## config.mk

```make
export PLATFORM = ihp-sg13g2
export DESIGN_NAME = i2c_mem_slave
export DESIGN_NICKNAME = d
export VERILOG_FILES = /design/src/rtl/i2c_mem_pkg.sv /design/src/rtl/i2c_line_sync.sv /design/src/rtl/i2c_mem_slave.sv
export SDC_FILE = /design/constraint.sdc
export NUM_CORES = 1
export LEC_CHECK = 0
export BUFFER_PORTS_ARGS = -buffer_cell sg13g2_buf_2
export CAP_MARGIN = 20
export CELL_PAD_IN_SITES_DETAIL_PLACEMENT = 0
export CELL_PAD_IN_SITES_GLOBAL_PLACEMENT = 1
export CORE_MARGIN = 20
export CORE_UTILIZATION = 25
export DETAILED_ROUTE_END_ITERATION = 8
export GPL_TIMING_DRIVEN = 0
export HOLD_SLACK_MARGIN = 0.02
export MAX_ROUTING_LAYER = Metal4
export PLACE_DENSITY = 0.56
export RECOVER_POWER = 25
export SLEW_MARGIN = 20
export SYNTH_ARGS = -nofsm -noshare
export SYNTH_HDL_FRONTEND = slang
export SYNTH_HIERARCHICAL = 1
export SYNTH_SLANG_ARGS = --single-unit
```

## constraint.sdc

```tcl
create_clock -name clk -period 1.4 [get_ports clk]
set_input_delay 0.07 -clock clk [delete_from_list [all_inputs] [get_ports clk]]
set_output_delay 0.07 -clock clk [all_outputs]
set_load 0.01 [all_outputs]
```

## src/rtl/i2c_mem_pkg.sv

```systemverilog
// Shared types and constants for the I2C memory responder.
package i2c_mem_pkg;
  localparam int DEF_DATAWIDTH = 8;
  localparam int DEF_ADDRWIDTH = 7;
  localparam int BYTE_BITS     = 8;
  localparam int CNT_W         = $clog2(BYTE_BITS + 1);

  typedef enum logic [3:0] {
    IDLE,
    ADDR,
    ADDR_ACK,
    WR_DATA,
    WR_ACK,
    RD_FETCH,
    RD_DATA,
    RD_ACK,
    WAIT_STOP
  } state_t;
endpackage

```

## src/rtl/i2c_line_sync.sv

```systemverilog
// Synchroniser for SCL/SDA plus edge and START/STOP condition pulses.
// Lines reset to the idle-high level so leaving reset never fakes a START.
module i2c_line_sync #(
  parameter int SYNC_STAGES = 2
) (
  input  logic clk,
  input  logic rst,
  input  logic scl,
  input  logic sda_in,
  output logic sda,
  output logic scl_rise,
  output logic scl_fall,
  output logic start,
  output logic stop
);
  logic [SYNC_STAGES-1:0] r_scl_sync;
  logic [SYNC_STAGES-1:0] r_sda_sync;
  logic                   r_scl_prev;
  logic                   r_sda_prev;
  logic                   w_scl;
  logic                   w_sda;

  assign w_scl = r_scl_sync[SYNC_STAGES-1];
  assign w_sda = r_sda_sync[SYNC_STAGES-1];

  // Shift the pad values through the synchroniser chain, keep last-stage history.
  always_ff @(posedge clk) begin
    if (rst) begin
      r_scl_sync <= '1;
      r_sda_sync <= '1;
      r_scl_prev <= 1'b1;
      r_sda_prev <= 1'b1;
    end else begin
      r_scl_sync <= {r_scl_sync[SYNC_STAGES-2:0], scl};
      r_sda_sync <= {r_sda_sync[SYNC_STAGES-2:0], sda_in};
      r_scl_prev <= w_scl;
      r_sda_prev <= w_sda;
    end
  end

  assign sda      = w_sda;
  assign scl_rise = w_scl & ~r_scl_prev;
  assign scl_fall = ~w_scl & r_scl_prev;
  // SDA may only move under a steady-high SCL for a bus condition.
  assign start    = w_scl & r_scl_prev & r_sda_prev & ~w_sda;
  assign stop     = w_scl & r_scl_prev & ~r_sda_prev & w_sda;
endmodule

```

## src/rtl/i2c_mem_slave.sv

```systemverilog
// I2C responder bridging bus transfers onto single-cycle memory strobes.
// First byte is {addr, rw}; then one data byte written or read.
// Optional feature macro: I2C_SLV_AUTOINC_EN (multi-byte bursts, addr+1 per byte).
module i2c_mem_slave
  import i2c_mem_pkg::*;
#(
  parameter int DATAWIDTH   = DEF_DATAWIDTH,
  parameter int ADDRWIDTH   = DEF_ADDRWIDTH,
  parameter int SYNC_STAGES = 2
) (
  input  logic                 clk,
  input  logic                 rst,
  input  logic                 scl,
  input  logic                 sda_in,
  output logic                 sda_oe,
  output logic                 wr_en,
  output logic                 rd_en,
  output logic [ADDRWIDTH-1:0] addr,
  output logic [DATAWIDTH-1:0] wdata,
  input  logic [DATAWIDTH-1:0] rd_data,
  output logic                 busy
);
  localparam logic [CNT_W-1:0] CNT_FULL = CNT_W'(BYTE_BITS);
  localparam logic [CNT_W-1:0] CNT_LAST = CNT_W'(BYTE_BITS - 1);

  logic w_sda, w_scl_rise, w_scl_fall, w_start, w_stop;

  i2c_line_sync #(.SYNC_STAGES(SYNC_STAGES)) u_sync (
    .clk      (clk),
    .rst      (rst),
    .scl      (scl),
    .sda_in   (sda_in),
    .sda      (w_sda),
    .scl_rise (w_scl_rise),
    .scl_fall (w_scl_fall),
    .start    (w_start),
    .stop     (w_stop)
  );

  state_t               r_state,   w_state;
  logic [CNT_W-1:0]     r_bitcnt,  w_bitcnt;
  logic [DATAWIDTH-1:0] r_shift,   w_shift;
  logic                 r_rw,      w_rw;
  logic [ADDRWIDTH-1:0] r_addr,    w_addr;
  logic [DATAWIDTH-1:0] r_wdata,   w_wdata;
  logic                 r_wr_en,   w_wr_en;
  logic                 r_rd_en,   w_rd_en;
  logic                 r_sda_oe,  w_sda_oe;
  logic                 r_busy,    w_busy;
  logic                 r_wr_pend, w_wr_pend;
  logic [1:0]           r_fph,     w_fph;

  // Register all FSM state and outputs; reset releases SDA on the same edge.
  always_ff @(posedge clk) begin
    if (rst) begin
      r_state   <= IDLE;
      r_bitcnt  <= '0;
      r_shift   <= '0;
      r_rw      <= 1'b0;
      r_addr    <= '0;
      r_wdata   <= '0;
      r_wr_en   <= 1'b0;
      r_rd_en   <= 1'b0;
      r_sda_oe  <= 1'b0;
      r_busy    <= 1'b0;
      r_wr_pend <= 1'b0;
      r_fph     <= '0;
    end else begin
      r_state   <= w_state;
      r_bitcnt  <= w_bitcnt;
      r_shift   <= w_shift;
      r_rw      <= w_rw;
      r_addr    <= w_addr;
      r_wdata   <= w_wdata;
      r_wr_en   <= w_wr_en;
      r_rd_en   <= w_rd_en;
      r_sda_oe  <= w_sda_oe;
      r_busy    <= w_busy;
      r_wr_pend <= w_wr_pend;
      r_fph     <= w_fph;
    end
  end

  // Next-state logic; bus conditions override byte handling, STOP first.
  always_comb begin
    w_state   = r_state;
    w_bitcnt  = r_bitcnt;
    w_shift   = r_shift;
    w_rw      = r_rw;
    w_addr    = r_addr;
    w_wdata   = r_wdata;
    w_wr_en   = 1'b0;
    w_rd_en   = 1'b0;
    w_sda_oe  = r_sda_oe;
    w_busy    = r_busy;
    w_wr_pend = 1'b0;
    w_fph     = r_fph;
    if (w_stop) begin
      w_state  = IDLE;
      w_sda_oe = 1'b0;
      w_busy   = 1'b0;
      w_bitcnt = '0;
    end else if (w_start) begin
      w_state  = ADDR;
      w_sda_oe = 1'b0;
      w_busy   = 1'b1;
      w_bitcnt = '0;
    end else begin
      // Complete byte captured last clk: present it with the strobe.
      if (r_wr_pend) begin
        w_wr_en = 1'b1;
        w_wdata = r_shift;
      end
      unique case (r_state)
        IDLE: ;
        ADDR: begin
          if (w_scl_rise && r_bitcnt < CNT_FULL) begin
            w_shift  = {r_shift[DATAWIDTH-2:0], w_sda};
            w_bitcnt = r_bitcnt + 1'b1;
          end else if (w_scl_fall && r_bitcnt == CNT_FULL) begin
            w_state  = ADDR_ACK;
            w_sda_oe = 1'b1;
            w_addr   = r_shift[ADDRWIDTH:1];
            w_rw     = r_shift[0];
            w_bitcnt = '0;
          end
        end
        ADDR_ACK: begin
          // Reads fetch while the master is still sampling our ACK.
          if (r_rw && w_scl_rise) begin
            w_state = RD_FETCH;
            w_fph   = '0;
          end else if (!r_rw && w_scl_fall) begin
            w_state  = WR_DATA;
            w_sda_oe = 1'b0;
          end
        end
        WR_DATA: begin
          if (w_scl_rise && r_bitcnt < CNT_FULL) begin
            w_shift  = {r_shift[DATAWIDTH-2:0], w_sda};
            w_bitcnt = r_bitcnt + 1'b1;
            if (r_bitcnt == CNT_LAST) w_wr_pend = 1'b1;
          end else if (w_scl_fall && r_bitcnt == CNT_FULL) begin
            w_state  = WR_ACK;
            w_sda_oe = 1'b1;
            w_bitcnt = '0;
          end
        end
        WR_ACK: begin
          if (w_scl_fall) begin
            w_sda_oe = 1'b0;
`ifdef I2C_SLV_AUTOINC_EN
            w_state  = WR_DATA;
            w_addr   = r_addr + ADDRWIDTH'(1);
`else
            w_state  = WAIT_STOP;
`endif
          end
        end
        RD_FETCH: begin
          unique case (r_fph)
            2'd0: begin
              w_rd_en = 1'b1;
              w_fph   = 2'd1;
            end
            2'd1: w_fph = 2'd2;
            default: begin
              w_shift  = rd_data;
              w_bitcnt = '0;
              w_state  = RD_DATA;
            end
          endcase
        end
        RD_DATA: begin
          if (w_scl_fall) begin
            if (r_bitcnt < CNT_FULL) begin
              w_sda_oe = ~r_shift[DATAWIDTH-1];
              w_shift  = {r_shift[DATAWIDTH-2:0], 1'b0};
              w_bitcnt = r_bitcnt + 1'b1;
            end else begin
              w_sda_oe = 1'b0;
              w_state  = RD_ACK;
            end
          end
        end
        RD_ACK: begin
          if (w_scl_rise) begin
            w_state = WAIT_STOP;
`ifdef I2C_SLV_AUTOINC_EN
            if (!w_sda) begin
              w_state = RD_FETCH;
              w_fph   = '0;
              w_addr  = r_addr + ADDRWIDTH'(1);
            end
`endif
          end
        end
        WAIT_STOP: w_sda_oe = 1'b0;
        default:   w_state  = IDLE;
      endcase
    end
  end

  assign sda_oe = r_sda_oe;
  assign wr_en  = r_wr_en;
  assign rd_en  = r_rd_en;
  assign addr   = r_addr;
  assign wdata  = r_wdata;
  assign busy   = r_busy;
endmodule

```

==> impl_metrics.json, run 1 <==
{
  "status": "complete, no violations",
  "cp.required_ns": 1.51,
  "rows": 34,
  "cp_max_fo": 8,
  "ant_nets": 0,
  "hpwl_um": 7430,
  "cts_buffers": 9,
  "dr.pass1.iters": 4,
  "min_period_ns": 1.31,
  "grt_max_degree": 9,
  "grt_pass1_vias": 2273,
  "setup_viol": 0,
  "syn_area_um2": 4490,
  "numClockSinks": 45,
  "p_per_area_nw_per_um2": 456,
  "relSlewSlack": 0.899,
  "synthTopCellsByArea": "dfrbpq_1 49%, mux2_1 7.3%, a21oi_1 6.3%",
  "max_cap_violations": 0,
  "area_growth_pct": 23.0,
  "cts_root_buf": "buf_4",
  "p_sw_frac": 0.174,
  "slew_viol_final": 0,
  "synth_cell_types": 30,
  "yosysTopAreaCellShare": 0.491,
  "num_io_pins": 31,
  "globalRouteOverflowTotal": 0,
  "clock_power_share": 0.213,
  "hold_viol": 0,
  "worst_pin_slew_ns": 0.253,
  "drtIter0Drc": 78,
  "clockBufferDepth": 2,
  "ir_drop_mv": 5.89,
  "diodes": 0,
  "end_kind": "flop",
  "drv_fanout": 0,
  "clock.fmax_mhz": 761,
  "drc_errors": 0,
  "crit_type": "reg -> reg",
  "syn_inst": 279,
  "avgSynthCellArea_um2": 16.1,
  "wl_metal2_um": 4760,
  "final_layout_size_suffix_gt1_frac": 0.144,
  "finalClockSkew_ns": 0.00769,
  "tap_cells": 0,
  "startpoint_type": "flop",
  "clk_latency_ns": 0.23,
  "pwr-share-seq": 0.693,
  "route.metal3.wl_um": 4540,
  "die_area_um2": 30300,
  "start_util": 0.261,
  "layout.nets": 406,
  "cts_tree": "built",
  "die_height_um": 174,
  "pwr-share-comb": 0.094,
  "core_area_um2": 17200,
  "grt_pass1_wl_um": 14800,
  "htreeDepth": 3,
  "clkTransAtPathRegs_ns": 0.04,
  "routed_wl_um": 9610,
  "synth_seq_cells": 45,
  "p_leak_nw": 740,
  "placedInstanceArea_um2": 5170,
  "hold_slack_ns": 0.0796,
  "io_buffers": 30,
  "globalplace.congestion": 0.588,
  "ys_warn_count": 4,
  "arrival_ns": 1.42,
  "synth_ff_type": "dfrbpq_1",
  "internal_power_mw": 2.08,
  "finish.instance_area_um2": 5530,
  "power.switching_mw": 0.438,
  "hold_path.class": "in -> reg",
  "die_w_um": 174,
  "yosys.area.top_type": "dfrbpq_1",
  "fin_crit_sh": 0.939,
  "wl_metal4_um": 314,
  "avgRoutedWirePerCell_um": 24.3,
  "grt.total_usage": 0.0597,
  "seq_area_frac_synth": 0.491,
  "vias_per_cell": 5.56,
  "antenna_found_initial": 0,
  "vias": 2197
}
==> cell usage after synthesis, drive strengths merged (4+ instances only) <==
| library cell | instances |
|---|---|
| inv | 10 |
| nor2b | 29 |
| nor2 | 9 |
| and2 | 5 |
| nand4 | 7 |
| buf | 13 |
| nand3 | 4 |
| o21ai | 10 |
| a22oi | 4 |
| a21oi | 31 |
| nor3 | 10 |
| dfrbpq | 45 |
| nand2 | 37 |
| or2 | 7 |
| mux2 | 18 |
| a21o | 7 |
| nand2b | 19 |
| nor4 | 5 |
==> state kept, by name (all words and copies together) (netlist names) <==
register / count
r_bitcnt: 4
u_sync/r_scl_sync: 2
addr: 7
busy: 1
r_rw: 1
u_sync/r_scl_prev: 1
wr_en: 1
sda_oe: 1
r_fph: 2
r_state: 4
rd_en: 1
u_sync/r_sda_sync: 2
wdata: 8
u_sync/r_sda_prev: 1
r_shift: 8
r_wr_pend: 1
==> kinds of logic (layout without fill, tap and decap cells) <==
kind of cell / Yosys count / in the layout / synth area share
AND/OR/NAND/NOR: 136 / 136 / 0.273
AO/OA/AOI/OAI: 55 / 55 / 0.122
flip-flops: 45 / 45 / 0.491
buffers and inverters: 23 / 96 / 0.0392
multiplexers: 18 / 18 / 0.0727
other: 2 / 45 / 0.00323
==> per-layer routing <==
| metal | vias to the layer above | GRT usage | share of wire |
|---|---|---|---|
| Metal1 | 1184 | - | - |
| Metal2 | 963 | 0.0991 | 0.49 |
| Metal3 | 50 | 0.0751 | 0.47 |
| Metal4 | 0 | 0 | 0.033 |
| Metal5 | - | - | 0 |
==> worst paths after layout <==
kind	cells past startpoint	end	slack (ns)	start
worst max-delay path	9	r_shift[2]	0.09	r_state[0]
worst min-delay path	2	u_sync/r_sda_sync[0]	0.08	rst
worst max register to register	9	r_shift[2]	0.09	r_state[0]
worst min register to register	1	u_sync/r_scl_sync[1]	0.29	u_sync/r_scl_sync[0]
==> layout by cell type (no fill, tap or decap), drive strengths merged <==
master / instances
buf: 81
tiehi: 45
dfrbpq: 45
nand2: 37
a21oi: 31
nor2b: 29
nand2b: 19
mux2: 18
inv: 13
o21ai: 10
nor3: 10
nor2: 9
nand4: 7
a21o: 7
or2: 7
and2: 5
nor4: 5
a22oi: 4
nand3: 4
a221oi: 3
nand3b: 2
or3: 2
dlygate4sd3: 2
==> cell type report <==
class,count,area (um^2)
Fill cell,1192,11700
Multi-Input combinational cell,209,2110
Clock inverter,3,16.3
Tie cell,45,327
Clock buffer,9,131
Buffer,13,123
Timing Repair Buffer,61,555
Sequential cell,45,2210
Inverter,10,56.2
==> critical path, cell delays in order (launching register included) <==
cell      delay (ns)
dfrbpq_1        0.19
buf_8           0.08
buf_2           0.08
buf_1           0.17
nand2_1         0.10
a221oi_1        0.17
buf_2           0.13
nand2_2         0.06
buf_8           0.09
mux2_1          0.13
==> stage by stage <==
stage	util	std cells	setup TNS, ns	setup slack [ns]	power, mW
6_report	0.321	395	0	0.0859	2.52
3_3_place_gp	0.295	352	-4.24	-0.322	1.97
5_1_grt	0.321	395	-0.0101	-0.00333	2.62
3_5_place_dp	0.300	364	-4.13	-0.285	1.98
2_1_floorplan	-	322	0	0.120	1.91
4_1_cts	0.316	384	0	0.00168	2.55
==> power groups by stage <==
stage | combinational (mW) | clock (mW) | sequential (mW)
2_1_floorplan | 0.146 | 0 | 1.77
3_3_place_gp | 0.202 | 0 | 1.77
3_5_place_dp | 0.209 | 0 | 1.77
4_1_cts | 0.226 | 0.576 | 1.74
5_1_grt | 0.259 | 0.619 | 1.74
6_report | 0.237 | 0.538 | 1.75
==> what timing repair did <==
item                                   in CTS  in global routing
hold buffers                                2                  0
pin swaps                                   5                  1
resized for setup                           5                  6
setup buffers                               6                 11
setup endpoints to repair                  20                 23
endpoints found under the hold margin       2                  0
(Power assumes the default switching activity.)
==> inputs of run 2 (changes only) <==
--- a/config.mk
+++ b/config.mk
@@ -5,6 +5,7 @@
 export SDC_FILE = /design/constraint.sdc
 export NUM_CORES = 1
 export LEC_CHECK = 0
+export ABC_AREA = 1
 export BUFFER_PORTS_ARGS = -buffer_cell sg13g2_buf_2
 export CAP_MARGIN = 20
 export CELL_PAD_IN_SITES_DETAIL_PLACEMENT = 0
@@ -15,7 +16,7 @@
 export GPL_TIMING_DRIVEN = 0
 export HOLD_SLACK_MARGIN = 0.02
 export MAX_ROUTING_LAYER = Metal4
-export PLACE_DENSITY = 0.56
+export PLACE_DENSITY = 0.57
 export RECOVER_POWER = 25
 export SLEW_MARGIN = 20
 export SYNTH_ARGS = -nofsm -noshare
==> run 2 against run 1 <==
  * Critical path depth rose by 3
  * Critical endpoint is now r_shift[5]
  * Sequential cell count did not move
  * Global-route usage fell by 0.47 points
  * Die area fell by 4.0%
  * Synthesized cell count rose by 4.3%
  * Cell count fell by 0.76%
==> impl_metrics.json, run 2 <==
{
  "status": "complete, no violations",
  "rsz0062_at_grt": "no",
  "seq_area_frac_synth": 0.517,
  "dr.pass1.iters": 4,
  "hold_path.class": "in -> reg",
  "power.switching_mw": 0.396,
  "cts_tree": "built",
  "fin_cells": 392,
  "drv_fanout": 0,
  "rows": 33,
  "numClockSinks": 45,
  "cp_max_fo": 8,
  "relSlewSlack": 0.920,
  "p_leak_nw": 695,
  "layout.nets": 403,
  "min_period_ns": 1.32,
  "io_buffers": 30,
  "antenna_found_initial": 0,
  "tns_ns": 0,
  "die_w_um": 171,
  "diodes": 0,
  "finalClockSkew_ns": 0.00788,
  "clock_power_share": 0.224,
  "core_area_um2": 16200,
  "syn_inst": 291,
  "clk_latency_ns": 0.23,
  "synthTopCellsByArea": "dfrbpq_1 52%, a21oi_1 7.7%, nor2_1 7.0%",
  "rr_worst_depth": 12,
  "critPathSlowestCell": "dfrbpq_2",
  "arrival_ns": 1.43,
  "r2r_end": "r_shift[5]",
  "globalplace.congestion": 0.571,
  "max_cap_violations": 0,
  "cp.required_ns": 1.51,
  "slew_viol_final": 0,
  "fin_crit_sh": 0.946,
  "utilization": 0.320,
  "grt.total_usage": 0.0549,
  "startpoint_type": "flop",
  "vias": 1979,
  "synth_cell_types": 26,
  "layout_common_cells": "45 x tiehi, 43 x dfrbpq_1, 37 x nor2_1, 36 x a21oi_1, 35 x inv_1",
  "worst_pin_slew_ns": 0.200,
  "p_per_area_nw_per_um2": 468,
  "multi_input_area_um2": 1740,
  "syn_area_um2": 4260,
  "fill_cells": 1144,
  "seqCellArea_um2": 2210,
  "cp_common_cell": "nor2_1",
  "pwr-share-seq": 0.719,
  "vias_per_cell": 5.05,
  "startpoint": "r_state[1]",
  "worst-path-stages": 12,
  "yosysTopAreaCellShare": 0.517,
  "avgSynthCellArea_um2": 14.6,
  "yosys.area.top_type": "dfrbpq_1",
  "dp_cells": 372,
  "synth_top_cells_by_count": "45 x dfrbpq_1, 41 x nor2_1, 36 x a21oi_1, 32 x inv_1, 30 x nand2_1",
  "path_cells": "buf_8 > buf_4 > nor2_2 > nand2_2 > nand2_2 > nor2_1 > nor3_2 > buf_2 > and2_1 > buf_4 > nor2_1 > nor2_1",
  "hold_slack_ns": 0.0458,
  "p_sw_frac": 0.163,
  "routed_wl_um": 8250,
  "start_util": 0.263,
  "cp-endpoint": "r_shift[5]",
  "drtIter0Drc": 62,
  "path_buf_inv": 4,
  "die_area_um2": 29100,
  "clockBufferDepth": 2,
  "area_growth_pct": 21.9,
  "cpPeakStageDelay_ns": 0.19,
  "crit_family": "simple AND/OR/NAND/NOR gates",
  "r2r_slack_ns": 0.08,
  "ys_warn_count": 4,
  "end_kind": "flop",
  "crit_type": "reg -> reg",
  "hold_viol": 0,
  "cts_buffers": 9,
  "clkTransAtPathRegs_ns": 0.05,
  "die_height_um": 171,
  "ant_nets": 0,
  "tap_cells": 0,
  "pwr-share-comb": 0.056,
  "clock.fmax_mhz": 755,
  "cts_root_buf": "buf_4",
  "ir_drop_mv": 5.46,
  "synth_ff_type": "dfrbpq_1",
  "num_io_pins": 31,
  "final_layout_size_suffix_gt1_frac": 0.179,
  "hpwl_um": 6440,
  "avgRoutedWirePerCell_um": 21.0,
  "grt_pass1_vias": 2060,
  "drc_errors": 0,
  "yosysMostFrequentCell": "dfrbpq_1",
  "power_mw": 2.43,
  "final_common_cell": "tiehi",
  "grt_max_degree": 9,
  "r2r_start": "r_state[1]",
  "globalRouteOverflowTotal": 0,
  "grt_pass1_wl_um": 12700,
  "internal_power_mw": 2.04,
  "htreeDepth": 3,
  "synth_seq_cells": 45,
  "setup_viol": 0
}
## run 2: cell types whose count changed in the layout (fill, tap and decap cells not counted), moves of 8 or more
| cell | change |
|---|---|
| nand2b_1 | -10 |
| nand2_1 | -8 |
| nand3_1 | +15 |
| nor2_1 | +29 |
| inv_1 | +23 |
| nor2b_1 | -15 |
| buf_1 | -16 |
| mux2_1 | -18 |
| o21ai_1 | +13 |
## run 2: per-layer routing
| metal | up-vias | global-route usage | wire length (um) |
|---|---|---|---|
| Metal5 | - | - | 0 |
| Metal4 | 0 | 0 | 56 |
| Metal3 | 17 | 0.0664 | 3780 |
| Metal2 | 830 | 0.0948 | 4420 |
| Metal1 | 1132 | - | - |
## run 2: power groups by stage
stage / Clock (mW) / Sequential, mW / Combinational (mW)
2_1_floorplan: 0 / 1.77 / 0.0871
6_report: 0.545 / 1.75 / 0.137
4_1_cts: 0.576 / 1.75 / 0.134
3_3_place_gp: 0 / 1.77 / 0.126
3_5_place_dp: 0 / 1.77 / 0.127
5_1_grt: 0.626 / 1.75 / 0.157
## run 2: kinds of logic after synthesis
kind of cell / after synthesis / synth area share
AO/OA/AOI/OAI: 62 / 0.135
buffers and inverters: 48 / 0.0796
AND/OR/NAND/NOR: 133 / 0.261
other: 2 / 0.00341
XOR/XNOR: 1 / 0.00341
flip-flops: 45 / 0.517
## run 2: what timing repair did
| item | in CTS | in global routing |
|---|---|---|
| setup buffers | 4 | 2 |
| endpoints found under the hold margin | 2 | 0 |
| pin swaps | 2 | 2 |
| endpoints found under the setup margin | 18 | 27 |
| cloned | 0 | 0 |
| hold buffers | 2 | 0 |
| resized for setup | 12 | 14 |
## run 2: how the worst min path moves through the flow
stage | to | start | slack (ns) | cells after the start
3_3_place_gp | u_sync/r_sda_sync[0] | sda_in | 0.23 | 2
2_1_floorplan | wr_en | rst | 0.13 | 1
5_1_grt | wr_en | rst | 0.03 | 2
4_1_cts | wr_en | rst | 0.03 | 2
3_5_place_dp | u_sync/r_scl_sync[0] | scl | 0.23 | 2
6_report | wr_en | rst | 0.05 | 2
## run 2: area by class of cell
class                      instances  share of cell area
multi-input combinational        196               0.335
inverter                          38              0.0433
clock buffer                       9              0.0252
tie                               45              0.0629
sequential                        45               0.425
timing repair buffer              46              0.0828
clock inverter                     3             0.00314
buffer                            10              0.0227
## run 2: stage by stage
step,instance area (um^2),setup slack [ns]
CTS,5150,0.000183
global placement,4840,-0.0943
floorplan,4570,0.251
global route,5190,0.000576
finish,5190,0.0759
detailed placement,4900,-0.240
